`src/rtl/reg_file32_pkg.sv`:
```
// Shared constants for the 32 x 32 register file feeding the ALU operand ports.
package reg_file32_pkg;
  localparam int DATA_W   = 32;
  localparam int ADDR_W   = 5;
  localparam int NUM_REGS = 32;
  localparam logic [ADDR_W-1:0] ZERO_REG = 5'd0;
endpackage

```
`src/rtl/reg_file32_word.sv`:
```
// One register-file word: async active-low clear, loads i_d when i_we is high.
module reg_word
  import reg_file32_pkg::*;
#(
  parameter int W = DATA_W
) (
  input  logic         clk,
  input  logic         rst_n,
  input  logic         i_we,
  input  logic [W-1:0] i_d,
  output logic [W-1:0] o_q
);

  logic [W-1:0] r_q;

  always_ff @(posedge clk or negedge rst_n) begin
    if (!rst_n) begin
      r_q <= '0;
    end else if (i_we) begin
      r_q <= i_d;
    end
  end

  assign o_q = r_q;

endmodule

```
`src/rtl/reg_file32.sv`:
```
// Register file: two combinational read ports, one synchronous write port,
// r0 hardwired to zero, optional same-cycle write-to-read bypass.
module reg_file32 #(
  parameter int DATA_W = reg_file32_pkg::DATA_W,
  parameter int ADDR_W = reg_file32_pkg::ADDR_W,
  parameter int BYPASS = 1
) (
  input  logic              clk,
  input  logic              rst_n,
  input  logic [ADDR_W-1:0] rd_addr_a,
  input  logic [ADDR_W-1:0] rd_addr_b,
  output logic [DATA_W-1:0] rd_data_a,
  output logic [DATA_W-1:0] rd_data_b,
  input  logic              wr_en,
  input  logic [ADDR_W-1:0] wr_addr,
  input  logic [DATA_W-1:0] wr_data
);
  import reg_file32_pkg::*;

  localparam int NREG = 1 << ADDR_W;
  localparam logic [ADDR_W-1:0] ADDR_ZERO = '0;

  logic [DATA_W-1:0] w_regs [NREG];
  logic [NREG-1:0]   w_wr_onehot;
  logic              w_wr_live;
  logic              w_bypass_a;
  logic              w_bypass_b;

  // Decoder bit 0 is forced low so r0 can never be written.
  always_comb begin
    w_wr_onehot = '0;
    if (wr_en) begin
      w_wr_onehot[wr_addr] = 1'b1;
    end
    w_wr_onehot[0] = 1'b0;
  end

  assign w_regs[0] = '0;

  for (genvar g = 1; g < NREG; g++) begin : g_word
    reg_word #(.W(DATA_W)) u_word (
      .clk   (clk),
      .rst_n (rst_n),
      .i_we  (w_wr_onehot[g]),
      .i_d   (wr_data),
      .o_q   (w_regs[g])
    );
  end

  // Bypass is gated by rst_n so reads stay zero for the whole reset window.
  assign w_wr_live  = (BYPASS != 0) && rst_n && wr_en && (wr_addr != ADDR_ZERO);
  assign w_bypass_a = w_wr_live && (rd_addr_a == wr_addr);
  assign w_bypass_b = w_wr_live && (rd_addr_b == wr_addr);

  assign rd_data_a = w_bypass_a ? wr_data : w_regs[rd_addr_a];
  assign rd_data_b = w_bypass_b ? wr_data : w_regs[rd_addr_b];

endmodule

```
`config.mk`:
```
export PLATFORM = ihp-sg13g2
export DESIGN_NAME = reg_file32
export DESIGN_NICKNAME = d
export VERILOG_FILES = /design/src/rtl/reg_file32_pkg.sv /design/src/rtl/reg_file32_word.sv /design/src/rtl/reg_file32.sv
export SDC_FILE = /design/constraint.sdc
export NUM_CORES = 2
export LEC_CHECK = 0
export ABC_AREA = 1
export BUFFER_PORTS_ARGS = -buffer_cell sg13g2_buf_2
export CORE_MARGIN = 24
export CORE_UTILIZATION = 65
export CTS_BUF_LIST = sg13g2_buf_2
export CTS_CLUSTER_DIAMETER = 50
export DETAILED_ROUTE_END_ITERATION = 12
export PLACE_DENSITY = 0.9
export REMOVE_ABC_BUFFERS = 1
export SYNTH_ARGS = -nofsm -noshare
export SYNTH_HDL_FRONTEND = slang
export SYNTH_HIERARCHICAL = 1
export SYNTH_SLANG_ARGS = --single-unit
```
`constraint.sdc`:
```
create_clock -name clk -period 1.65 [get_ports clk]
set_clock_uncertainty 0.05 [all_clocks]
set_input_delay 0.33 -clock clk [delete_from_list [all_inputs] [get_ports clk]]
set_output_delay 0.33 -clock clk [all_outputs]
set_load 0.03 [all_outputs]
```
==> impl_metrics.csv <==
group,metric,value,unit
outcome,run_status,"finished, violations left",
outcome,failed_checks,"max-fanout violations, negative setup slack",
detailed_routing,route.detailed.drc,0,
finish,nets,11247,
die,start_util,0.659,
sta,timing.final.max_slew_violations,0,
die,die-area,250000,um^2
setup_path,r2r-end,"g_word[21].u_word/o_q[30]",
setup_path,rr_worst_depth,30,
setup_path,startpoint_type,"flop",
power,irDropWorstVdd,0.0214,V
placement,gp_congestion,0.608,
hold_path,hold_depth,4,
sta,finalCriticalPeriod,2.80,ns
global_routing,grt_overflow,0,
setup_path,cp.arrival,3.57,ns
setup_path,required,2.41,ns
sta,relSlewSlack,0.823,
detailed_routing,wl,526000,um
die,rows,118,
yosys,synth-seq-cells,992,
cts,cts_buffers,202,
finish,fin_area,149000,um^2
global_routing,antenna_found_initial,3,
cts,cts.sinks,992,
detailed_routing,routedWlPerCell,46.6,um
placement,io_buffer_count,113,
setup_path,reg2reg_from,"g_word[21].u_word/o_q[30]",
sta,tightest_slew,0.444,ns
finish,mostFrequentLayoutCells,"nand2_1 (2780), nand2_2 (2345), buf_1 (1207), nand3_1 (775), buf_2 (586)",
hold_path,hold_start,"wr_data[16]",
cts,insertion_delay,0.91,ns
global_routing,grt_pass1_wl,635000,um
hold_path,min_to,"g_word[7].u_word/o_q[16]",
yosys,ys_seq_area_frac,0.366,
die,die_w,500,um
hold_path,hold_path.class,"in -> reg",
sta,tns,-60.67,ns
detailed_routing,antenna_left,0,
cts,cts_tree,"built",
detailed_routing,first_pass_iters,8,
sta,setup_viol,184,
sta,rsz0062_at_grt,"yes",
finish,final_common_cell,"nand2_1",
yosys,syn-instance-count,9395,
placement,post-dp-hpwl,310000,um
cts,cts_max_level,5,
finish,largest_reg_flops,992,
detailed_routing,viasPerCell,8.07,
power,p_leak,4930,nW
cts,root_buffer,"buf_2",
yosys,syn_area,133000,um^2
global_routing,grt_max_degree,17,
global_routing,grtUsageTotal,0.224,
sta,setup_slack,-1.15,ns
yosys,yosysWarnings,34,
run,cap_violations,0,
placement,dp.cells,10512,
setup_path,cp-end-kind,"flop",
yosys,syn_avg_cell_area,14.1,um^2
die,io_pins,114,
sta,fmax,0.357,GHz
detailed_routing,first_iter_violations,17082,
die,die_h,500,um
cts,clkTransAtPathRegs,0.14,ns
power,cellPowerDensity,458,nW/um^2
die,core_area,201000,um^2
detailed_routing,num_vias,91039,
setup_path,cp_common_cell,"buf_1",
sta,drv_fanout,1,
die,taps,0,
setup_path,cp_max_fo,3,
finish,syn_to_final_growth,12.3,%
cts,max-clock-path-buffers,4,
finish,final-instance-count-excl-fill,11287,
placement,placedInstanceArea,137000,um^2
yosys,yosysUniqueCellTypes,31,
sta,fin_crit_sh,1.70,
setup_path,r2r_setup_slack,-1.15,ns
setup_path,slowest_delay,0.24,ns
global_routing,grt_pass1_vias,74219,
setup_path,crit_type,"reg -> reg",
setup_path,critical_path.slowest_cell,"dfrbpq_2",
finish,drive_above_1_share,0.409,
sta,hold_viol_final,0,
## final cells by class
| class | instances | area (um^2) |
|---|---|---|
| multi-input cells | 7315 | 66200 |
| inverters | 428 | 3690 |
| flip-flops and latches | 992 | 49600 |
| clock buffers | 209 | 1900 |
| clock inverters | 84 | 751 |
| fillers | 6905 | 52400 |
| repair buffers | 2258 | 26900 |
| diodes | 1 | 5.44 |
## metrics by stage
step           power [W]   util  setup slack [ns]  hold WS, ns
2_1_floorplan     0.0473      -             -1.26        0.215
3_3_place_gp      0.0521  0.679            -0.652        0.226
3_5_place_dp      0.0530  0.679            -0.995        0.228
4_1_cts           0.0629  0.720            -0.752       0.0100
5_1_grt           0.0689  0.740             -1.17       0.0340
6_report          0.0683  0.740             -1.15        0.118
## synth_stat cells, drive strengths merged
master | count | area (um^2)
dfrbpq | 992 | 48600
or2 | 1 | 9.07
and2 | 5 | 45.4
nor2 | 456 | 3320
xor2 | 3 | 43.5
nor3 | 79 | 731
o21ai | 160 | 1450
nand2 | 5125 | 44000
a22oi | 19 | 206
buf | 660 | 17500
nand3 | 775 | 7030
nor2b | 70 | 642
or3 | 3 | 38.1
xnor2 | 7 | 102
a21oi | 374 | 3400
nand2b | 214 | 1940
nand3b | 24 | 305
inv | 428 | 3370
## layer usage
| layer | vias to the layer above | track usage | wire length [um] |
|---|---|---|---|
| Metal1 | 33475 | - | - |
| Metal4 | 3147 | 0.102 | 143000 |
| Metal3 | 15344 | 0.324 | 186000 |
| Metal5 | - | 0.0197 | 28300 |
| Metal2 | 39073 | 0.473 | 168000 |
## timing repair
item                       in CTS  in global routing
resized for setup             970                686
setup buffers                 219                225
setup endpoints to repair      64                 75
pin swaps                     248                326
hold endpoints to repair      569                 50
hold buffers                   33                 20
## cell families after synthesis
group,synth area share
xor+xnor,0.00109
compound gates,0.0381
simple gates,0.437
buf+inv,0.157
flops,0.366
## how the worst max path moves through the flow
stage / end / cells after the start / startpoint
4_1_cts: rd_data_b[29] / 11 / g_word[11].u_word/o_q[29]
2_1_floorplan: rd_data_a[16] / 11 / rd_addr_a[0]
3_5_place_dp: rd_data_b[29] / 14 / rd_addr_b[2]
5_1_grt: g_word[21].u_word/o_q[30] / 30 / g_word[21].u_word/o_q[30]
6_report: g_word[21].u_word/o_q[30] / 30 / g_word[21].u_word/o_q[30]
3_3_place_gp: rd_data_b[28] / 15 / rd_addr_b[2]
## critical path: cells and delay by family, from the launching register on
family                 cells  cell delay [ns]
buffers and inverters     28             2.32
flip-flops                 1             0.24
AND/OR/NAND/NOR            2             0.08
## power breakdown
group / internal [W] / switching, W / total [W]
logic: 0.00638 / 0.00997 / 0.0164
clock network: 0.00294 / 0.00747 / 0.0104
registers: 0.0383 / 0.00318 / 0.0415
total: 0.0477 / 0.0206 / 0.0683
No activity file was read; power rests on OpenSTA's default activity.
